The PDK used here is ASAP7 with modified .lib files: the timing, capacitance and power values were changed, while the .lef, .gds and wire RC files are unchanged. All results below are for the modified .lib, and differ from what the original PDK gives.

**config.mk**
```make
export PLATFORM = asap7
export DESIGN_NAME = game_sequencer
export DESIGN_NICKNAME = d
export VERILOG_FILES = /design/src/rtl/game_pkg.sv /design/src/rtl/game_sequencer_tick_gen.sv /design/src/rtl/game_sequencer.sv
export SDC_FILE = /design/constraint.sdc
export NUM_CORES = 1
export LEC_CHECK = 0
export ABC_AREA = 1
export BUFFER_PORTS_ARGS = -buffer_cell BUFx2_ASAP7_75t_R
export CAP_MARGIN = 20
export CELL_PAD_IN_SITES_DETAIL_PLACEMENT = 1
export CELL_PAD_IN_SITES_GLOBAL_PLACEMENT = 2
export CORE_ASPECT_RATIO = 1.4
export CORE_MARGIN = 1
export CORE_UTILIZATION = 39
export CORNER = TC
export CTS_BUF_LIST = BUFx4_ASAP7_75t_R BUFx8_ASAP7_75t_R
export CTS_CLUSTER_SIZE = 30
export DETAILED_ROUTE_END_ITERATION = 12
export PLACE_DENSITY_LB_ADDON = 0.1
export SYNTH_ARGS = -nofsm -noshare
export SYNTH_HDL_FRONTEND = slang
export SYNTH_SLANG_ARGS = --single-unit
export TC_NLDM_LIB_FILES = /design/modified/asap7sc7p5t_AO_RVT_TT_nldm_211120.lib /design/modified/asap7sc7p5t_INVBUF_RVT_TT_nldm_220122.lib /design/modified/asap7sc7p5t_OA_RVT_TT_nldm_211120.lib /design/modified/asap7sc7p5t_SIMPLE_RVT_TT_nldm_211120.lib /design/modified/asap7sc7p5t_SEQ_RVT_TT_nldm_220123.lib
```
**constraint.sdc**
```tcl
# times in ps, capacitances in fF
create_clock -name clk -period 485 [get_ports clk]
set_clock_uncertainty 5 [all_clocks]
set_input_delay 72.75 -clock clk [delete_from_list [all_inputs] [get_ports clk]]
set_output_delay 72.75 -clock clk [all_outputs]
set_load 1 [all_outputs]
```
**src/rtl/game_pkg.sv**
```systemverilog
// Shared types and geometry for the pipe game: round state encoding plus
// bird/pipe/screen constants used by the sequencer, position and collision blocks.
package game_pkg;

  typedef enum logic [1:0] {
    IDLE      = 2'd0,
    PLAYING   = 2'd1,
    DYING     = 2'd2,
    GAME_OVER = 2'd3
  } state_t;

  localparam int SCREEN_W_PX     = 640;
  localparam int BIRD_X_PX       = 100;
  localparam int PIPE_W_PX       = 50;
  localparam int TICK_DIV_DFLT   = 4;
  localparam int DEAD_TICKS_DFLT = 8;
  localparam int SCORE_W_DFLT    = 8;

  // Right edge of a pipe; 11 bits so a pipe near the screen edge cannot wrap.
  function automatic logic [10:0] pipe_right(input logic [9:0] px, input int w);
    return {1'b0, px} + 11'(w);
  endfunction

endpackage

```
**src/rtl/game_sequencer_tick_gen.sv**
```systemverilog
// Frame tick divider: counts 0..TICK_DIV-1 while run is high and pulses tick
// on the last count; clear restarts the count from zero.
module tick_gen #(
  parameter int TICK_DIV = 4
) (
  input  logic clk,
  input  logic reset,
  input  logic clear,
  input  logic run,
  output logic tick
);

  localparam int CW = $clog2(TICK_DIV);
  localparam logic [CW-1:0] LAST = CW'(TICK_DIV - 1);

  logic [CW-1:0] tcnt_q, tcnt_d;

  always_comb begin
    tcnt_d = tcnt_q;
    if (clear) begin
      tcnt_d = '0;
    end else if (run) begin
      tcnt_d = (tcnt_q == LAST) ? '0 : tcnt_q + 1'b1;
    end
  end

  always_ff @(posedge clk or negedge reset) begin
    if (!reset) begin
      tcnt_q <= '0;
    end else begin
      tcnt_q <= tcnt_d;
    end
  end

  assign tick = run & (tcnt_q == LAST);

endmodule

```
**src/rtl/game_sequencer.sv**
```systemverilog
// Round controller for the pipe game: round FSM, frame-rate enable to the
// position datapath, score counting as pipes pass the bird, and high score.
module game_sequencer
  import game_pkg::*;
#(
  parameter int TICK_DIV   = TICK_DIV_DFLT,
  parameter int BIRD_X     = BIRD_X_PX,
  parameter int PIPE_W     = PIPE_W_PX,
  parameter int DEAD_TICKS = DEAD_TICKS_DFLT,
  parameter int SCORE_W    = SCORE_W_DFLT
) (
  input  logic               clk,
  input  logic               reset,
  input  logic               start_button,
  input  logic               collided,
  input  logic [9:0]         pipe_x,
  output logic               enable,
  output logic               round_start,
  output logic [1:0]         state,
  output logic [SCORE_W-1:0] score,
  output logic [SCORE_W-1:0] high_score,
  output logic               game_over_led
);

  localparam int DW = $clog2(DEAD_TICKS + 1);
  localparam logic [DW-1:0]      DEAD_LAST = DW'(DEAD_TICKS - 1);
  localparam logic [SCORE_W-1:0] SCORE_MAX = '1;
  localparam logic [10:0]        BIRD_X_11 = 11'(BIRD_X);

  state_t state_q, state_d;

  logic               start_q;
  logic               press;
  logic               tick, tick_run, tick_clear;
  logic               enable_q, enable_d;
  logic               round_start_q, round_start_d;
  logic               passed_q, passed_d;
  logic [SCORE_W-1:0] score_q, score_d;
  logic [SCORE_W-1:0] high_q, high_d;
  logic [DW-1:0]      dcnt_q, dcnt_d;
  logic [10:0]        right;

  assign press      = start_button & ~start_q;
  assign tick_run   = (state_q == PLAYING) || (state_q == DYING);
  assign tick_clear = (state_d != state_q);

  tick_gen #(.TICK_DIV(TICK_DIV)) u_tick_gen (
    .clk   (clk),
    .reset (reset),
    .clear (tick_clear),
    .run   (tick_run),
    .tick  (tick)
  );

  always_ff @(posedge clk or negedge reset) begin
    if (!reset) begin
      state_q <= IDLE;
    end else begin
      state_q <= state_d;
    end
  end

  always_comb begin
    state_d = state_q;
    case (state_q)
      IDLE:      if (press) state_d = PLAYING;
      PLAYING:   if (collided) state_d = DYING;
      DYING:     if (tick && (dcnt_q == DEAD_LAST)) state_d = GAME_OVER;
      GAME_OVER: if (press) state_d = IDLE;
      default:   state_d = IDLE;
    endcase
  end

  always_comb begin
    enable_d      = 1'b0;
    round_start_d = 1'b0;
    game_over_led = 1'b0;
    score_d       = score_q;
    passed_d      = passed_q;
    high_d        = high_q;
    dcnt_d        = dcnt_q;
    right         = pipe_right(pipe_x, PIPE_W);
    case (state_q)
      IDLE: begin
        if (press) begin
          round_start_d = 1'b1;
          score_d       = '0;
          passed_d      = 1'b0;
        end
      end
      PLAYING: begin
        dcnt_d   = '0;
        enable_d = tick & ~collided;
        // pipe_x is only meaningful in the cycle the datapath is being advanced
        if (enable_q && !collided) begin
          if (right >= BIRD_X_11) begin
            passed_d = 1'b0;
          end else if (!passed_q) begin
            passed_d = 1'b1;
            if (score_q != SCORE_MAX) score_d = score_q + 1'b1;
          end
        end
      end
      DYING: begin
        if (tick) begin
          if (dcnt_q == DEAD_LAST) begin
            dcnt_d = '0;
            if (score_q > high_q) high_d = score_q;
          end else begin
            dcnt_d = dcnt_q + 1'b1;
          end
        end
      end
      GAME_OVER: game_over_led = 1'b1;
      default: ;
    endcase
  end

  always_ff @(posedge clk or negedge reset) begin
    if (!reset) begin
      start_q       <= 1'b0;
      enable_q      <= 1'b0;
      round_start_q <= 1'b0;
      passed_q      <= 1'b0;
      score_q       <= '0;
      high_q        <= '0;
      dcnt_q        <= '0;
    end else begin
      start_q       <= start_button;
      enable_q      <= enable_d;
      round_start_q <= round_start_d;
      passed_q      <= passed_d;
      score_q       <= score_d;
      high_q        <= high_d;
      dcnt_q        <= dcnt_d;
    end
  end

  assign enable      = enable_q;
  assign round_start = round_start_q;
  assign state       = state_q;
  assign score       = score_q;
  assign high_score  = high_q;

endmodule

```
**asap7_excerpts/config.mk**
```make
# From asap7/config.mk (excerpt)
# A value set with ?= is a default, which the design's own settings replace.
export DONT_USE_CELLS          = *x1p*_ASAP7* *xp*_ASAP7*
export DONT_USE_CELLS          += SDF* ICG*
export IO_PLACER_H             ?= M4
export IO_PLACER_V             ?= M5
export PLACE_DENSITY ?= 0.60
export MIN_ROUTING_LAYER       ?= M2
export MIN_CLK_ROUTING_LAYER   ?= M4
export MAX_ROUTING_LAYER       ?= M7
```
**asap7_excerpts/tech.lef**
```lef
# From asap7/lef/asap7_tech_1x_201209.lef (excerpt)
LAYER M2
  TYPE ROUTING ;
  DIRECTION HORIZONTAL ;
  WIDTH 0.018 ;
  PITCH 0.045 0.036 ;
END M2
LAYER M3
  TYPE ROUTING ;
  DIRECTION VERTICAL ;
  PITCH 0.036 ;
  WIDTH 0.018 ;
END M3
LAYER M4
  TYPE ROUTING ;
  DIRECTION HORIZONTAL ;
  PITCH 0.048 ;
  WIDTH 0.024 ;
END M4
LAYER M5
  TYPE ROUTING ;
  DIRECTION VERTICAL ;
  PITCH 0.048 ;
  WIDTH 0.024 ;
END M5
LAYER M6
  TYPE ROUTING ;
  DIRECTION HORIZONTAL ;
  PITCH 0.064 ;
  WIDTH 0.032 ;
END M6
LAYER M7
  TYPE ROUTING ;
  DIRECTION VERTICAL ;
  PITCH 0.064 ;
  WIDTH 0.032 ;
  TYPE ROUTING ;
  DIRECTION VERTICAL ;
END M7
# From asap7/lef/asap7sc7p5t_28_R_1x_220121a.lef (excerpt)
SITE asap7sc7p5t
  CLASS CORE ;
  SIZE 0.054 BY 0.270 ;
END asap7sc7p5t
```
**asap7_excerpts/setRC.tcl**
```tcl
# From asap7/setRC.tcl (excerpt)
# kohm/um and fF/um, for estimates until the routed wires are extracted.
set_layer_rc -layer M2 -resistance 4.62311E-02 -capacitance 1.84542E-01
set_layer_rc -layer M3 -resistance 3.63251E-02 -capacitance 1.53955E-01
set_layer_rc -layer M4 -resistance 2.03083E-02 -capacitance 1.89434E-01
set_layer_rc -layer M5 -resistance 1.93005E-02 -capacitance 1.71593E-01
set_layer_rc -layer M6 -resistance 1.18619E-02 -capacitance 1.76146E-01
set_layer_rc -layer M7 -resistance 1.25311E-02 -capacitance 1.47030E-01
set_wire_rc -signal -resistance 3.23151E-02 -capacitance 1.73323E-01
set_wire_rc -clock -resistance 5.13971E-02 -capacitance 1.44549E-01
```
**asap7_excerpts/modified/cells.lib**
```liberty
/* modified .lib (not the original values) */
/* Excerpt of the modified library that the flow read. Cells: for some kinds of gate, the type with
   the most instances after synthesis of the first run. Some cells of the worst setup path after
   layout of the first run are included. Delay tables are given for some arcs of that path, cut to
   the rows and columns near its slews and loads. Where several tables fit an arc's edges, the
   slowest sets its delay; tables that set no delay on this path are left out. Further tables are
   examples, with their first few index points only. All files have the units and conditions of the
   first. Everything else is left out. */
/* /design/modified/asap7sc7p5t_AO_RVT_TT_nldm_211120.lib (modified) */
library (asap7sc7p5t_AO_RVT_TT_nldm_211120) {
  delay_model : table_lookup;
  capacitive_load_unit (1,ff);
  leakage_power_unit : "1pW";
  time_unit : "1ps";
  voltage_unit : "1V";
  input_threshold_pct_fall : 50;
  input_threshold_pct_rise : 50;
  nom_voltage : 0.7;
  output_threshold_pct_fall : 50;
  output_threshold_pct_rise : 50;
  slew_lower_threshold_pct_fall : 10;
  slew_lower_threshold_pct_rise : 10;
  slew_upper_threshold_pct_fall : 90;
  slew_upper_threshold_pct_rise : 90;
  lu_table_template (delay_template_7x7_x1) {
    variable_1 : input_net_transition;
    variable_2 : total_output_net_capacitance;
  }
  cell (AO21x1_ASAP7_75t_R) {
    area : 0.08748;
    leakage_power () {
      value : 145.6;
    }
    pin (Y) {
      direction : output;
      function : "(A1 * A2) + (B)";
      timing () {
        related_pin : "A1";
        timing_sense : positive_unate;
        timing_type : combinational;
        cell_rise (delay_template_7x7_x1) {
          index_1 ("5, 10");
          index_2 ("0.72, 1.44, 2.88");
          values ( \
            "24.233, 28.9894, 37.6321", \
            "25.8432, 30.5973, 39.2321" \
          );
        }
      }
    }
    pin (A1) {
      direction : input;
      capacitance : 0.478181;
      rise_capacitance : 0.478181;
      fall_capacitance : 0.470832;
    }
    pin (A2) {
      direction : input;
      capacitance : 0.490217;
      rise_capacitance : 0.490217;
      fall_capacitance : 0.489865;
    }
    pin (B) {
      direction : input;
      capacitance : 0.490834;
      rise_capacitance : 0.485479;
      fall_capacitance : 0.490834;
    }
  }
}
/* /design/modified/asap7sc7p5t_INVBUF_RVT_TT_nldm_220122.lib (modified) */
library (asap7sc7p5t_INVBUF_RVT_TT_nldm_211120) {
  lu_table_template (delay_template_7x7_x1) {
    variable_1 : input_net_transition;
    variable_2 : total_output_net_capacitance;
  }
  cell (BUFx6f_ASAP7_75t_R) {
    area : 0.1458;
    leakage_power () {
      value : 663.021;
    }
    pin (Y) {
      direction : output;
      function : "A";
      timing () {
        related_pin : "A";
        timing_sense : positive_unate;
        timing_type : combinational;
        cell_rise (delay_template_7x7_x1) {
          index_1 ("5, 10");
          index_2 ("2.88, 5.76, 11.52");
          values ( \
            "19.83, 23.099, 28.8399", \
            "22.1669, 25.4291, 31.1783" \
          );
        }
      }
    }
    pin (A) {
      direction : input;
      capacitance : 0.998382;
      rise_capacitance : 0.997403;
      fall_capacitance : 0.998382;
    }
  }
  cell (INVx1_ASAP7_75t_R) {
    area : 0.04374;
    leakage_power () {
      value : 67.018;
    }
    pin (Y) {
      direction : output;
      function : "!A";
    }
    pin (A) {
      direction : input;
      capacitance : 0.626127;
      rise_capacitance : 0.626127;
      fall_capacitance : 0.625843;
    }
  }
  cell (INVx3_ASAP7_75t_R) {
    area : 0.0729;
    pin (Y) {
      direction : output;
      function : "!A";
      timing () {
        related_pin : "A";
        timing_sense : negative_unate;
        timing_type : combinational;
        cell_fall (delay_template_7x7_x1) {
          index_1 ("20, 40, 80, 160");
          index_2 ("5.76, 11.52");
          values ( \
            "15.12, 21.6552", \
            "20.19, 28.44", \
            "26.9982, 38.4054", \
            "35.7871, 51.7493" \
          );
        }
      }
    }
    pin (A) {
      direction : input;
      capacitance : 1.78453;
      rise_capacitance : 1.7834;
      fall_capacitance : 1.78453;
    }
  }
}
/* /design/modified/asap7sc7p5t_OA_RVT_TT_nldm_211120.lib (modified) */
library (asap7sc7p5t_OA_RVT_TT_nldm_211120) {
  lu_table_template (delay_template_7x7_x1) {
    variable_1 : input_net_transition;
    variable_2 : total_output_net_capacitance;
  }
  power_lut_template (power_template_7x7_x1) {
    variable_1 : input_transition_time;
    variable_2 : total_output_net_capacitance;
  }
  cell (OAI21x1_ASAP7_75t_R) {
    area : 0.11664;
    leakage_power () {
      value : 127.477;
    }
    pin (Y) {
      direction : output;
      function : "(!A1 * !A2) + (!B)";
      timing () {
        related_pin : "A2";
        timing_sense : negative_unate;
        timing_type : combinational;
        cell_rise (delay_template_7x7_x1) {
          index_1 ("10, 20, 40, 80");
          index_2 ("0.72, 1.44");
          values ( \
            "12.0416, 14.9709", \
            "14.583, 17.725", \
            "18.304, 22.0543", \
            "23.5926, 28.1708" \
          );
        }
      }
      timing () {
        related_pin : "B";
        timing_sense : negative_unate;
        timing_type : combinational;
        when : "(!A1 * A2)";
        cell_rise (delay_template_7x7_x1) {
          index_1 ("20, 40, 80");
          index_2 ("2.88, 5.76, 11.52");
          values ( \
            "16.3649, 22.392, 34.3171", \
            "22.1599, 29.9497, 42.1556", \
            "30.0438, 40.9349, 56.7555" \
          );
        }
      }
      internal_power () {
        related_pin : "B";
        when : "(!A1 * A2)";
        rise_power (power_template_7x7_x1) {
          index_1 ("5, 10");
          index_2 ("0.72, 1.44");
          values ( \
            "0.275413, 0.278371", \
            "0.267391, 0.272748" \
          );
        }
      }
    }
    pin (A1) {
      direction : input;
      capacitance : 1.14577;
      rise_capacitance : 1.14577;
      fall_capacitance : 1.12996;
    }
    pin (A2) {
      direction : input;
      capacitance : 0.981072;
      rise_capacitance : 0.981072;
      fall_capacitance : 0.980995;
    }
    pin (B) {
      direction : input;
      capacitance : 1.28821;
      rise_capacitance : 1.28601;
      fall_capacitance : 1.28821;
    }
  }
}
/* /design/modified/asap7sc7p5t_SIMPLE_RVT_TT_nldm_211120.lib (modified) */
library (asap7sc7p5t_SIMPLE_RVT_TT_nldm_211120) {
  lu_table_template (delay_template_7x7_x1) {
    variable_1 : input_net_transition;
    variable_2 : total_output_net_capacitance;
  }
  power_lut_template (power_template_7x7_x1) {
    variable_1 : input_transition_time;
    variable_2 : total_output_net_capacitance;
  }
  cell (AND3x1_ASAP7_75t_R) {
    area : 0.08748;
    leakage_power () {
      value : 124.942;
    }
    pin (Y) {
      direction : output;
      function : "(A * B * C)";
      timing () {
        related_pin : "A";
        timing_sense : positive_unate;
        timing_type : combinational;
        cell_rise (delay_template_7x7_x1) {
          index_1 ("5, 10, 20");
          index_2 ("0.72, 1.44");
          values ( \
            "27.16, 31.8501", \
            "28.7668, 33.5156", \
            "32.3207, 36.933" \
          );
        }
      }
    }
    pin (A) {
      direction : input;
      capacitance : 0.55437;
      rise_capacitance : 0.553756;
      fall_capacitance : 0.55437;
    }
    pin (B) {
      direction : input;
      capacitance : 0.519834;
      rise_capacitance : 0.519834;
      fall_capacitance : 0.508635;
    }
    pin (C) {
      direction : input;
      capacitance : 0.519153;
      rise_capacitance : 0.519153;
      fall_capacitance : 0.50692;
    }
  }
  cell (NAND2x1_ASAP7_75t_R) {
    area : 0.08748;
    leakage_power () {
      value : 102.184;
    }
    pin (Y) {
      direction : output;
      function : "(!A) + (!B)";
    }
    pin (A) {
      direction : input;
      capacitance : 0.960478;
      rise_capacitance : 0.960478;
      fall_capacitance : 0.925352;
    }
    pin (B) {
      direction : input;
      capacitance : 0.960621;
      rise_capacitance : 0.959178;
      fall_capacitance : 0.960621;
    }
  }
  cell (NAND3x1_ASAP7_75t_R) {
    area : 0.16038;
    pin (Y) {
      direction : output;
      function : "(!A) + (!B) + (!C)";
      timing () {
        related_pin : "A";
        timing_sense : negative_unate;
        timing_type : combinational;
        cell_rise (delay_template_7x7_x1) {
          index_1 ("40, 80");
          index_2 ("0.72, 1.44");
          values ( \
            "24.6516, 30.3291", \
            "33.4614, 41.219" \
          );
        }
      }
    }
    pin (A) {
      direction : input;
      capacitance : 1.25477;
      rise_capacitance : 1.25372;
      fall_capacitance : 1.25477;
    }
    pin (B) {
      direction : input;
      capacitance : 1.22252;
      rise_capacitance : 1.22252;
      fall_capacitance : 1.17095;
    }
    pin (C) {
      direction : input;
      capacitance : 1.17176;
      rise_capacitance : 1.17176;
      fall_capacitance : 1.11533;
    }
  }
  cell (NOR2x1_ASAP7_75t_R) {
    area : 0.08748;
    leakage_power () {
      value : 96.8341;
    }
    pin (Y) {
      direction : output;
      function : "(!A * !B)";
      timing () {
        related_pin : "B";
        timing_sense : negative_unate;
        timing_type : combinational;
        cell_fall (delay_template_7x7_x1) {
          index_1 ("20, 40, 80");
          index_2 ("0.72, 1.44");
          values ( \
            "12.9671, 16.4659", \
            "16.9589, 21.7276", \
            "22.4091, 28.8162" \
          );
        }
      }
      internal_power () {
        related_pin : "B";
        rise_power (power_template_7x7_x1) {
          index_1 ("5, 10, 20");
          index_2 ("0.72, 1.44");
          values ( \
            "0.323875, 0.330222", \
            "0.313607, 0.323374", \
            "0.306557, 0.311761" \
          );
        }
      }
    }
    pin (A) {
      direction : input;
      capacitance : 0.981333;
      rise_capacitance : 0.944468;
      fall_capacitance : 0.981333;
    }
    pin (B) {
      direction : input;
      capacitance : 0.996836;
      rise_capacitance : 0.996836;
      fall_capacitance : 0.994416;
    }
  }
  cell (OR3x1_ASAP7_75t_R) {
    area : 0.08748;
    leakage_power () {
      value : 81.0049;
    }
    pin (Y) {
      direction : output;
      function : "(A) + (B) + (C)";
      timing () {
        related_pin : "A";
        timing_sense : positive_unate;
        timing_type : combinational;
        cell_rise (delay_template_7x7_x1) {
          index_1 ("5, 10");
          index_2 ("0.72, 1.44");
          values ( \
            "18.3605, 22.5837", \
            "20.673, 24.8882" \
          );
        }
      }
    }
    pin (A) {
      direction : input;
      capacitance : 0.609254;
      rise_capacitance : 0.609254;
      fall_capacitance : 0.607094;
    }
    pin (B) {
      direction : input;
      capacitance : 0.569654;
      rise_capacitance : 0.557995;
      fall_capacitance : 0.569654;
    }
    pin (C) {
      direction : input;
      capacitance : 0.569948;
      rise_capacitance : 0.557202;
      fall_capacitance : 0.569948;
    }
  }
  cell (TIEHIx1_ASAP7_75t_R) {
    area : 0.04374;
    leakage_power () {
      value : 1.21003;
    }
    pin (H) {
      direction : output;
      function : "1";
    }
  }
  cell (XOR2x2_ASAP7_75t_R) {
    area : 0.16038;
    leakage_power () {
      value : 270.403;
    }
    pin (Y) {
      direction : output;
      function : "(A * !B) + (!A * B)";
      timing () {
        related_pin : "A";
        timing_sense : positive_unate;
        timing_type : combinational;
        when : "!B";
        cell_rise (delay_template_7x7_x1) {
          index_1 ("5, 10, 20");
          index_2 ("1.44, 2.88, 5.76");
          values ( \
            "34.716, 40.6036, 50.6941", \
            "36.534, 42.4176, 52.508", \
            "39.9049, 45.7611, 55.8163" \
          );
        }
      }
    }
    pin (A) {
      direction : input;
      capacitance : 0.681419;
      rise_capacitance : 0.620969;
      fall_capacitance : 0.681419;
    }
    pin (B) {
      direction : input;
      capacitance : 0.719303;
      rise_capacitance : 0.719303;
      fall_capacitance : 0.713609;
    }
  }
}
/* /design/modified/asap7sc7p5t_SEQ_RVT_TT_nldm_220123.lib (modified) */
library (asap7sc7p5t_SEQ_RVT_TT_nldm_220123) {
  lu_table_template (delay_template_7x7) {
    variable_1 : input_net_transition;
    variable_2 : total_output_net_capacitance;
  }
  power_lut_template (passive_power_template_7x1) {
    variable_1 : input_transition_time;
  }
  cell (DFFASRHQNx1_ASAP7_75t_R) {
    area : 0.37908;
    leakage_power () {
      value : 230.844;
    }
    pin (QN) {
      direction : output;
      function : "IQN";
      timing () {
        related_pin : "CLK";
        timing_sense : non_unate;
        timing_type : rising_edge;
        cell_rise (delay_template_7x7) {
          index_1 ("20, 40");
          index_2 ("5.76, 11.52");
          values ( \
            "140.609, 181.188", \
            "149.924, 190.463" \
          );
        }
      }
    }
    pin (CLK) {
      direction : input;
      capacitance : 0.41198;
      rise_capacitance : 0.41198;
      fall_capacitance : 0.410375;
      internal_power () {
        when : "(!D * !RESETN * !SETN * !QN)";
        rise_power (passive_power_template_7x1) {
          index_1 ("5, 10, 20");
          values ( \
            "0.205601, 0.203363, 0.199606" \
          );
        }
      }
    }
    pin (D) {
      direction : input;
      capacitance : 0.499894;
      rise_capacitance : 0.499894;
      fall_capacitance : 0.497292;
    }
    pin (RESETN) {
      direction : input;
      capacitance : 0.658413;
      rise_capacitance : 0.658413;
      fall_capacitance : 0.656218;
    }
    pin (SETN) {
      direction : input;
      capacitance : 0.960711;
      rise_capacitance : 0.958744;
      fall_capacitance : 0.960711;
    }
    ff (IQN,IQNN) {
      clear : "!SETN";
      clocked_on : "CLK";
      next_state : "!D";
      preset : "!RESETN";
    }
  }
}
```
Results with the modified .lib:
# Word level (Yosys, flattened, before mapping)
# Index checks and enable logic that the tools add are counted.
totals:
  mem_count: 0
  ram_bits: 0
  word_cells: 70
  rom_bits: 0
  out_inout_bits: 21
  latch_bits: 0
  in_bits: 14
  register_bits: 28
classes:
  mux: 25
  n_shift: 0
  magnitude_cmp: 2
  eq_ne: 13
  bitwise: 5
  n_mul: 0
  addsub: 4
  n_reduce_logical: 12
  div_mod_pow: 0
op_table:
  columns: ["cell", "count"]
  rows:
  - ["8-bit two-way mux", 5]
  - ["8-bit one-hot mux with 2 select lines", 1]
  - ["2-bit two-way mux", 7]
  - ["10-bit by 6-bit adder with 11-bit output (second input constant)", 1]
  - ["11-bit by 7-bit greater-or-equal comparator with 1-bit output (second input constant)", 1]
  - ["8-bit by 1-bit adder with 8-bit output (second input constant)", 1]
  - ["8-bit greater-than comparator", 1]
  - ["4-bit two-way mux", 2]
  - ["2-bit != test (second input constant)", 4]
  - ["8-bit != test (second input constant)", 1]
  - ["2-bit one-hot mux with 4 select lines", 1]
  - ["4-bit one-hot mux with 2 select lines", 1]
  - ["1-bit two-way mux", 7]
  - ["2-bit == test (second input constant)", 3]
  - ["6-bit AND reduction", 1]
  - ["2-bit nonzero test", 3]
  - ["4-bit by 1-bit adder with 4-bit output (second input constant)", 1]
  - ["4-bit by 3-bit == test with 1-bit output (second input constant)", 1]
  - ["2-bit by 1-bit != test with 1-bit output (second input constant)", 2]
  - ["4-bit AND reduction", 1]
  - ["1-bit AND", 3]
  - ["3-bit AND reduction", 1]
  - ["2-bit by 1-bit adder with 2-bit output (second input constant)", 1]
  - ["2-bit by 1-bit == test with 1-bit output (second input constant)", 1]
  - ["other kinds (8)", 10]

# Depth between registers and ports, before layout
# Gate-level depths: netlist of the first run.
depth:
  ltp_word: 8
  ltp_mapped: 10
  ltp_nobuf: 9

# Modules after synthesis
# From an unflattened synthesis of the first run, not the netlist that was laid out.
hier_totals:
  cells_unflattened: 235
  area_unflattened_um2: 30.910
modules_own_cells:
  columns: ["mod", "seq_area_each_um2", "area_per_inst_um2", "instances", "cells_each"]
  rows:
  - ["game_sequencer", 9.856, 28.985, 1, 222]
  - ["tick_gen", 0.758, 1.925, 1, 13]

# Worst setup path after synthesis of the first run
# Ideal clock, no wire load.
synth_timing:
  path_type: "register to register"
  startpoint: "register score_q[7] (netlist: score[7])"
  endpoint: "register high_q[0] (netlist: high_score[0])"
  required_ps: 432.6
  stages_incl_launch_ff: 9
  synth_period_minus_slack_ps: 389.7
  n_path_buf: 1
  setup_ps: 47.4
  path_slack_ps: 95.3
  t_arrival_ps: 337.3
  cell_sequence: "DFFASRHQNx1 > BUFx6f > XOR2x2 > NOR2x2 > NAND2x2 > OAI21x1 > INVx3 > OAI21x1 > OAI21x1"
synth_between:
  elab_chain_len: 2
synth_lines:
  columns: ["item", "line", "text"]
  rows:
  - ["start, declared", "game_sequencer.sv:38", "logic [SCORE_W-1:0] score_q, score_d;"]
  - ["start signal, assigned", "game_sequencer.sv:133", "score_q <= score_d;"]
  - ["8-bit greater-than comparator", "game_sequencer.sv:108", "if (score_q > high_q) high_d = score_q;"]
  - ["4-bit AND reduction (no source line)", null, null]
  - ["end signal, assigned", "game_sequencer.sv:134", "high_q <= high_d;"]
  - ["end, declared", "game_sequencer.sv:39", "logic [SCORE_W-1:0] high_q, high_d;"]
# Every way passes these cells.
# A chain may end at the register's enable or synchronous reset.

# Worst setup path after layout of the first run
layout_timing:
  startpoint: "register state_q[0] (netlist: state[0])"
  endpoint: "register score_q[4] (netlist: score[4])"
layout_between:
  elab_chain_len: 3
  elab_cells_between_ends: 10
  classes_between: "6 x eq/ne; 1 x mux; 3 x reduce/logical"
layout_lines:
  columns: ["item", "line", "text"]
  rows:
  - ["start, declared", "game_sequencer.sv:30", "state_t state_q, state_d;"]
  - ["start signal, assigned", "game_sequencer.sv:59", "state_q <= state_d;"]
  - ["2-bit by 1-bit == test with 1-bit output / 2-bit zero test (equally long branches)", "game_sequencer.sv:83", "case (state_q)"]
  - ["2-bit by 1-bit != test with 1-bit output (no source line), or another cell as far along", null, null]
  - ["6-bit AND reduction (no source line)", null, null]
# Parallel ways exist; a longest one is shown, timed or not.

# Use of the excerpt's cells after synthesis of the first run
synth_cells_by_type:
  columns: ["lib_cell", "count", "total_area_um2"]
  rows:
  - ["OAI21x1", 47, 5.482]
  - ["NOR2x1", 31, 2.712]
  - ["DFFASRHQNx1", 28, 10.614]
  - ["INVx1", 28, 1.225]
  - ["NAND2x1", 19, 1.662]
  - ["XOR2x2", 6, 0.962]
  - ["BUFx6f", 5, 0.729]
  - ["AND3x1", 5, 0.437]
  - ["AO21x1", 5, 0.437]
  - ["INVx3", 5, 0.364]
  - ["NAND3x1", 3, 0.481]
  - ["OR3x1", 2, 0.175]
  - ["TIEHIx1", 1, 0.044]
  - ["types not in the excerpt (15)", 43, 5.045]
  - ["total", 228, 30.370]

# Cell delays on the worst setup path of the routed design of the first run
# Extracted parasitics: loads include the wires, and delays are computed at the effective capacitance, not at the whole load.
layout_path_start:
  path_type: "register to register"
  launch_clk_at_ps: 75.8
layout_path_arcs:
  columns: ["lib_cell", "arc", "edges", "input_wire_delay_ps", "input_slew_ps", "fanout", "load_cap_fF", "cell_delay_ps", "out_arrival_ps"]
  rows:
  - ["DFFASRHQNx1", "CLK to QN", "rise to rise", 0.0, 39.0, 6, 8.00, 165.0, 240.7]
  - ["NOR3x1", "B to Y", "rise to fall", 0.7, 141.2, 4, 4.13, 63.9, 305.3]
  - ["NAND3x1", "A to Y", "fall to rise", 0.9, 70.6, 1, 1.03, 34.5, 340.7]
  - ["NOR2x1", "B to Y", "rise to fall", 0.1, 35.4, 1, 1.36, 19.9, 360.7]
  - ["OAI21x1", "B to Y", "fall to rise", 0.1, 21.4, 3, 4.67, 20.5, 381.3]
  - ["INVx3", "A to Y", "rise to fall", 0.2, 51.7, 7, 8.61, 26.3, 407.8]
  - ["NOR2x2", "B to Y", "fall to rise", 0.4, 33.3, 3, 4.56, 25.3, 433.6]
  - ["INVx3", "A to Y", "rise to fall", 0.3, 40.4, 6, 6.99, 21.4, 455.2]
  - ["OAI21x1", "A2 to Y", "fall to rise", 0.8, 27.0, 1, 0.55, 15.1, 471.1]
layout_path_end:
  t_arrival_ps: 471.1
  required_ps: 529.6
  path_slack_ps: 58.4

Results with the modified .lib:
==> summary.md, run 1 <==
| Metric | Value |
|---|---|
| Layout Cells excl Fill | 369 |
| Avg WL per Cell | 1.43 um |
| Synth Cell Area | 30.4 um^2 |
| Top cell type's share of synthesized area | 34.9% |
| CP startpoint kind | register |
| Seq pwr share | 21.6% |
| First-pass GRT wire length | 902 um |
| Worst setup EP type | register |
| Switch share | 49.2% |
| NetSw | 0.151 mW |
| CTS buffer count | 3 |
| Fin. max-slew vios | 0 |
| M4 WL | 21 um |
| Cell count after synthesis | 228 |
| Tcrit/Tclk final | 88.0% |
| CP Cell Sequence | NOR3x1 > NAND3x1 > NOR2x1 > OAI21x1 > INVx3 > NOR2x2 > INVx3 > OAI21x1 |
| Tot GR Track Use | 6.06% |
| Complex-gate fraction of the synthesized area | 24.1% |
| Via total after detailed routing | 1970 |
| CP max FO | 7 |
| Antenna diodes | 0 |
| Simple-Gate Fraction of Synth Area | 25.3% |
| Remaining DRCs | 0 |
| Setup violators final | 0 |
| Most area-consuming cells after synthesis | DFFASRHQNx1, OAI21x1, NOR2x1 |
| Drt first pass iters | 3 |
| Worst VDD drop | 0.00220 V |
| Pleak | 31.3 nW |
| Max H-tree Level | 1 |
| XOR/XNOR share of the synthesized area | 3.70% |
| Max Buffers Root-to-Sink | 2 |
| Antenna-violating nets left | 0 |
| Slew margin rel. | 50.6% |
| CTS tree | built |
| Largest net degree at the start of global routing | 29 |
| RSZ-0062 raised after global routing | false |
| Synth Register Bits | 28 |
| Via/cell ratio | 5.34 |
| Adder and majority gate portion of the synthesized area | 0% |
| Die ar. | 118 um^2 |
| Yosys warns | 1 |
| Share of layout cells above drive strength 1 | 28.7% |
| Internal Power | 0.156 mW |
| Port-buffer cells | 33 |
| Min cycle time layout | 427 ps |
| Comb power frac | 66.5% |
| Setup bufs post-CTS | 0 |
| Pin slew with the least headroom to its limit | 158 ps |
| Synth cell types | 28 |
| HP Class | input port to register |
| Vias in the first global route | 2093 |
| Number of nets in the layout | 308 |
| CTS Root Cell | BUFx4 |
| GR Overflow Total | 0 |
| Post-synth top area cell | DFFASRHQNx1 |
| Starting Density | 40.0% |
| CP Data Arrival Time | 471 ps |
| Crit Path Class | register to register |
| Avg Cell Area, Syn | 0.133 um^2 |
| CTS clk-pin slew, worst paths | 39 ps |
| Number of I/O pins | 35 |
| Gpl congestion | 0.539 |
| Core outline area | 75.9 um^2 |
| Site Rows | 38 |
| Later-pin clock latency in the skew report | 76 ps |
| Total negative setup slack | 0 ps |
| Inst Count DP | 363 |
| Max cap viols | 0 |
| M2 Routed Length | 184 um |
| Sink Count | 28 |
| Placed Area | 35.7 um^2 |
| Die Width | 9.46 um |
| Worst EP required | 530 ps |
| Max stage delay on crit path | 165 ps |
| P&R area growth vs syn | 19.2% |
| Final hold violation count | 0 |
| Largest family of logic cells by synthesized area | simple AND/OR/NAND/NOR gates |
| Status | complete, no violations |
| Clock power frac | 11.9% |
| Die H | 12.4 um |
| FF-to-FF setup slack | 58 ps |
| Slowest-stage cell, CP | DFFASRHQNx1 |
| DR WL M3 | 293 um |
| Hpwl dp | 447 um |
| Drt total wl | 528 um |
| Initial drt markers | 7 |
| Post-route cell area | 36.2 um^2 |
| Pwr/cell area | 8480 nW/um^2 |
| Sequential share of the synthesized area | 34.9% |
| Fmax | 2.34 GHz |
## cell type report
class | count | area, um^2
clock buffers | 3 | 0.306
well taps | 76 | 2.22
fillers | 571 | 39.7
clock inverters | 1 | 0.0729
repair buffers | 46 | 3.51
flip-flops and latches | 28 | 10.6
inverters | 41 | 2.13
tie cells | 28 | 1.22
multi-input cells | 146 | 16.1
## final timing paths
| check | from | end | cells past startpoint |
|---|---|---|---|
| min in group asynchronous | reset | score[7] | 2 |
| worst max-delay path | state[0] | score[4] | 8 |
| worst max register to register | state[0] | score[4] | 8 |
| worst min-delay path | start_button | start_q | 2 |
| max in group asynchronous | reset | score[0] | 2 |
| worst min register to register | dcnt_q[3] | dcnt_q[3] | 1 |
## cells in the mapped netlist (all sizes together)
cell type	count
AND2	3
AND3	5
AO21	5
AO22	1
AOI21	4
BUF	12
DFFASRHQN	28
INV	41
NAND2	23
NAND3	3
NOR2	36
NOR3	4
OA21	2
OAI21	47
OAI22	4
OR3	2
TIEHI	1
XNOR2	1
XOR2	6
## metrics by stage
stage               power (mW)  hold WS [ps]  utilization, %  setup slack, ps
finish                   0.307          3.34            47.7             58.4
global route             0.323        0.0132            47.7             29.8
CTS                      0.312          1.86            47.7             50.9
detailed placement       0.275          76.1            47.0             52.7
global placement         0.273          75.7            47.0             55.2
floorplan                0.247          32.4               -             95.3
## sequential cells by signal, summed over array words and instances, names as in the netlist
| register | flops |
|---|---|
| high_score | 8 |
| score | 8 |
| dcnt_q | 4 |
| state | 2 |
| u_tick_gen.tcnt_q | 2 |
| enable | 1 |
| passed_q | 1 |
| round_start | 1 |
| start_q | 1 |
## what timing repair did
action,4_1_cts,5_1_grt
setup endpoints to repair,0,0
hold endpoints to repair,29,0
resized for setup,0,0
hold buffers,2,0
## cell usage in the layout, fill, tap and decap left out, types with 5 or more instances in the layout
cell type     n
INVx2         6
XOR2x2        6
INVx1        28
NOR2x2        5
NAND2x1      19
TIEHIx1      28
NOR2x1       31
AO21x1        5
DFFASRHQNx1  28
BUFx3        11
AND3x1        5
INVx3         6
OAI21x1      47
BUFx2        35
## power groups by stage
stage	logic, mW	registers (mW)	clock network (mW)
6_report	0.204	0.0664	0.0365
5_1_grt	0.216	0.0678	0.0392
4_1_cts	0.207	0.0668	0.0377
3_5_place_dp	0.207	0.0683	0
3_3_place_gp	0.206	0.0679	0
2_1_floorplan	0.187	0.0599	0
## cells by family (layout without fill, tap and decap cells)
group	count (synthesis)	count (layout)
AO/OA/AOI/OAI	63	63
XOR/XNOR	7	7
buffers and inverters	53	91
flip-flops	28	28
other	1	28
AND/OR/NAND/NOR	76	76
## per-layer routing
metal	GRT usage [%]	part of all wire [%]
M3	13.9	55
M7	0	0
M4	1.20	4.0
M6	0	0
M2	11.4	35
M5	2.72	5.1
## worst max-delay path, delay by kind of cell (launching register included)
kind	cells	cell delay, ps
buf+inv	2	48
simple gates	4	144
compound gates	2	36
flops	1	165
Note: power is estimated with default switching activity, not from simulation.
==> inputs of run 2 (changes only) <==
Settings changed: BUFFER_PORTS_ARGS -buffer_cell BUFx2_ASAP7_75t_R to unset, CORE_UTILIZATION 39 to 43, DONT_BUFFER_PORTS set to 1, MAX_ROUTING_LAYER set to M5.
Results with the modified .lib:
==> run 2 against run 1 <==
Maximum frequency up 0.72%. Core utilization up 2.2 points. Clock-buffer cell count up 1.
==> summary.md, run 2 (same netlist as run 1, synthesis figures left out) <==
| Metric | Value |
|---|---|
| Status | complete, no violations |
| Total negative setup slack | 0 ps |
| Global routing usage on M3 | 15.1% |
| Crit path max-delay family | flip-flops |
| Tcrit/Tclk final | 87.3% |
| Hpwl dp | 422 um |
| CTS tree | built |
| WHS Path Cells | 4 |
| Commonest non-fill, non-tap cells in the layout | OAI21x1, NOR2x1, INVx1, DFFASRHQNx1, TIEHIx1 |
| End of the worst hold path | state[0] |
| Final hold violation count | 0 |
| Critical Path Stages | 9 |
| CTS clk-pin slew, worst paths | 37 ps |
| Post-route setup slack | 61.5 ps |
| Share of layout cells above drive strength 1 | 21.7% |
| Max H-tree Level | 1 |
| Avg WL per Cell | 1.53 um |
| RSZ-0062 raised after global routing | false |
| Initial drt markers | 25 |
| FF-to-FF setup slack | 62 ps |
| Die ar. | 109 um^2 |
| GR Overflow Total | 0 |
| Switch share | 49.2% |
| Slew margin rel. | 52.4% |
| Comb power frac | 64.2% |
| CP max FO | 8 |
| P&R area growth vs syn | 12.9% |
| Vias in the first global route | 1932 |
| Max stage delay on crit path | 153 ps |
| DR WL M3 | 285 um |
| Seq pwr share | 21.5% |
| Max Buffers Root-to-Sink | 2 |
| Via/cell ratio | 5.57 |
| First-pass GRT wire length | 878 um |
| Pin slew with the least headroom to its limit | 152 ps |
| Antenna diodes | 0 |
| Crit Path Class | register to register |
| Fmax | 2.36 GHz |
| M2 Track Usage GR | 12.2% |
| Worst VDD drop | 0.00194 V |
| Worst EP required | 527 ps |
| Tot GR Track Use | 8.43% |
| Setup violators final | 0 |
| Site Rows | 36 |
| Port-buffer cells | 0 |
| Die Width | 9.10 um |
| M2 Routed Length | 177 um |
| Post-layout util | 49.9% |
| Remaining DRCs | 0 |
| Pwr/cell area | 8710 nW/um^2 |
| Largest net degree at the start of global routing | 29 |
| Drt first pass iters | 3 |
| M4 usage | 1.61% |
| CP Data Arrival Time | 465 ps |
| Reg2reg path depth | 9 |
| Clock power frac | 14.3% |
| Die H | 11.9 um |
| Commonest non-fill, non-tap cell in the layout | OAI21x1 |
| Max cap viols | 0 |
| Pleak | 27.2 nW |
| Number of I/O pins | 35 |
| Core outline area | 68.8 um^2 |
| CP bufs+invs | 2 |
| Drt total wl | 519 um |
| CP startpoint kind | register |
| NetSw | 0.147 mW |
| Reg2reg start | score[6] |
| Global routing's busiest layer | M3 |
| Fin. max-slew vios | 0 |
| Antenna-violating nets left | 0 |
| CTS buffer count | 3 |
| Number of nets in the layout | 282 |
| CP Cell Sequence | INVx5 > NOR2x1 > NOR2x2 > NOR2x2 > NAND2x2 > INVx1 > AOI21x1 > OAI21x1 > OAI21x1 |
| Via total after detailed routing | 1888 |
| Starting Density | 44.2% |
| Worst r2r dst | high_score[0] |
| CTS Root Cell | BUFx4 |
| Sink Count | 28 |
| Later-pin clock latency in the skew report | 74 ps |
| Worst setup EP type | register |
| Slowest-stage cell, CP | DFFASRHQNx1 |
| M4 WL | 30 um |
| Gpl congestion | 0.537 |
| Worst slack, placed | 58.3 ps |
| Internal Power | 0.152 mW |
| Min cycle time layout | 423 ps |
| HP Class | input port to register |
| Hold_sp | collided |
## run 2: changes by cell type in the layout (fill, tap and decap cells not counted)
| cell | delta |
|---|---|
| BUFx8 | +1 |
| BUFx2 | -26 |
| INVx3 | -1 |
## run 2: worst max-delay path by stage
| stage | from | endpoint |
|---|---|---|
| global route | score[6] | high_score[0] |
| CTS | score[6] | high_score[0] |
| floorplan | score[7] | high_score[0] |
| global placement | score[6] | high_score[1] |
| finish | score[6] | high_score[0] |
| detailed placement | score[6] | high_score[1] |
## run 2: worst min-delay path: cells and delay by family
kind	cells	cell delay [ps]
buf+inv	2	28
compound gates	2	25
## run 2: layer usage
layer  share of wire (%)  vias up
M6                     0        0
M4                   5.8       28
M3                    55       57
M7                     0        -
M2                    34     1042
M1                     -      761
M5                   5.0        0
## run 2: through the flow
| stage | hold slack, ps | cell area [um^2] | power [mW] | cells |
|---|---|---|---|---|
| global placement | 32.5 | 33.1 | 0.257 | 326 |
| detailed placement | 32.5 | 33.1 | 0.258 | 326 |
| CTS | 1.09 | 34.2 | 0.303 | 338 |
| global route | 9.76 | 34.3 | 0.315 | 339 |
| floorplan | 32.4 | 31.6 | 0.247 | 255 |
| finish | 10.8 | 34.3 | 0.299 | 339 |
## run 2: repair_timing
action,4_1_cts,5_1_grt
resized for setup,0,0
setup buffers,0,0
hold buffers,8,1
endpoints found under the setup margin,0,0
hold endpoints to repair,32,1
## run 2: layout make-up
class,count,area (um^2)
Tie cell,28,1.22
Tap cell,72,2.10
Sequential cell,28,10.6
Fill cell,501,34.5
Timing Repair Buffer,20,1.62
Multi-Input combinational cell,146,16.1
Clock buffer,4,0.481
Inverter,41,2.13
## run 2: power by group through the flow
| stage | Sequential, mW | Clock [mW] | Combinational, mW |
|---|---|---|---|
| after CTS | 0.0644 | 0.0438 | 0.195 |
| final | 0.0643 | 0.0427 | 0.192 |
| after detailed placement | 0.0659 | 0 | 0.192 |
| after global placement | 0.0655 | 0 | 0.191 |
| after global routing | 0.0654 | 0.0456 | 0.204 |
| after floorplan | 0.0599 | 0 | 0.187 |
==> inputs of run 3 (changes only) <==
Settings changed: CORE_MARGIN 1 to unset, PLACE_DENSITY set to 0.81, PLACE_DENSITY_LB_ADDON 0.1 to unset.
Results with the modified .lib:
==> run 3 against run 2 <==
Flip-flop and latch count unchanged. Hold slack got worse by 6.4 ps. Global-route usage about the same. Register-to-register slack got worse by 2 ps.
==> summary.md, run 3 (same netlist as run 1, synthesis figures left out) <==
| Metric | Value |
|---|---|
| Port-buffer cells | 0 |
| CTS tree | built |
| Post-route cell area | 34.1 um^2 |
| Final Power | 0.292 mW |
| Drt total wl | 522 um |
| Fin. max-slew vios | 0 |
| Antenna diodes | 0 |
| Tot GR Track Use | 8.45% |
| Vias in the first global route | 1963 |
| CTS clk-pin slew, worst paths | 36 ps |
| Hpwl dp | 441 um |
| Critical path startpoint | score[6] |
| Slew margin rel. | 52.9% |
| Critical Path End | high_score[1] |
| Post-layout util | 49.6% |
| FF-to-FF setup slack | 60 ps |
| Pwr/cell area | 8570 nW/um^2 |
| Max Buffers Root-to-Sink | 2 |
| GR Overflow Total | 0 |
| Reg2reg start | score[6] |
| Avg WL per Cell | 1.54 um |
| Via/cell ratio | 5.52 |
| Commonest non-fill, non-tap cell in the layout | OAI21x1 |
| Crit path max-delay family | flip-flops |
| Via total after detailed routing | 1865 |
| CTS buffer count | 3 |
| Drt first pass iters | 2 |
| Antenna-violating nets left | 0 |
| Critical Path Stages | 9 |
| RSZ-0062 raised after global routing | false |
| Slowest-stage cell, CP | DFFASRHQNx1 |
| CP Data Arrival Time | 466 ps |
| HP Class | input port to register |
| Crit Path Class | register to register |
| Largest net degree at the start of global routing | 29 |
| Pleak | 26.9 nW |
| Final hold violation count | 0 |
| CP startpoint kind | register |
| Placed Area | 33.2 um^2 |
| Max H-tree Level | 1 |
| Worst VDD drop | 0.00210 V |
| Inst Count DP | 327 |
| CP bufs+invs | 2 |
| Number of I/O pins | 35 |
| Post-CTS sizing | 0 |
| Later-pin clock latency in the skew report | 74 ps |
| Initial drt markers | 14 |
| First-pass GRT wire length | 871 um |
| Starting Density | 44.2% |
| Worst setup EP type | register |
| Pin slew with the least headroom to its limit | 151 ps |
| Status | complete, no violations |
| CTS Root Cell | BUFx4 |
| Die Width | 9.10 um |
| Number of nets in the layout | 282 |
| Total negative setup slack | 0 ps |
| P&R area growth vs syn | 12.3% |
| Tcrit/Tclk final | 87.7% |
| CP Cell Sequence | INVx5 > NOR2x1 > NOR2x2 > NOR2x2 > NAND2x2 > INVx1 > AOI21x1 > OAI21x1 > OAI21x1 |
| Fmax | 2.35 GHz |
| Die H | 11.9 um |
| Site Rows | 36 |
| Layout Cells excl Fill | 338 |
| Min cycle time layout | 425 ps |
| Setup violators final | 0 |
| Reg2reg path depth | 9 |
| Worst r2r dst | high_score[1] |
| Sink Count | 28 |
| Share of layout cells above drive strength 1 | 21.4% |
| Gpl congestion | 0.538 |
| Max stage delay on crit path | 155 ps |
| Core outline area | 68.8 um^2 |
| Remaining DRCs | 0 |
| Max cap viols | 0 |
| Die ar. | 109 um^2 |
| CP max FO | 8 |
| Commonest non-fill, non-tap cells in the layout | OAI21x1, NOR2x1, INVx1, DFFASRHQNx1, TIEHIx1 |
| Worst EP required | 526 ps |
-- run 3: metal layers --
layer  part of all wire (%)  wire length [um]  GRT usage (%)  vias up
M2                       32               167           11.7     1033
M7                        0                 0              -        -
M5                      4.8                25           2.38        0
M4                      5.2                27           1.57       24
M3                       58               301           15.5       48
M1                        -                 -              -      760
M6                        0                 0              -        0
-- run 3: power breakdown --
group          internal [mW]  leakage, nW  total [mW]  switching, mW
sequential            0.0520         3.33      0.0635         0.0115
combinational         0.0776         23.0       0.195          0.118
clock                 0.0149        0.580      0.0334         0.0185
-- run 3: cell type report --
cell class,instances,area (um^2)
clock buffer,3,0.306
fill,519,34.6
timing repair buffer,20,1.63
inverter,41,2.13
tie,28,1.22
sequential,28,10.6
multi-input combinational,146,16.1
tap,72,2.10
-- run 3: timing repair --
action                    4_1_cts  5_1_grt
setup buffers                   0        0
hold buffers                    8        0
hold endpoints to repair       32        0
-- run 3: worst register-to-register path: cells and delay by family, from the launching register on --
family,cells,stage delay (ps)
AOI/OAI and AO/OA,3,103
buffers and inverters,2,44
DFF,1,155
and+or+nand+nor,4,91
-- run 3: stage by stage --
stage | worst slack, ps | hold WS (ps)
after detailed placement | 58.0 | 32.5
after global placement | 60.4 | 32.5
after floorplan | 95.3 | 32.4
after CTS | 56.6 | 2.67
after global routing | 40.9 | 0.729
final | 59.6 | 4.41
-- run 3: worst min path at each step --
stage          cells past startpoint          from           to  slack, ps
2_1_floorplan                      0         reset    dcnt_q[0]         32
3_3_place_gp                       0         reset  round_start         33
3_5_place_dp                       0         reset     passed_q         33
4_1_cts                            2  start_button      start_q          3
5_1_grt                            2  start_button      start_q        0.7
6_report                           2  start_button      start_q          4
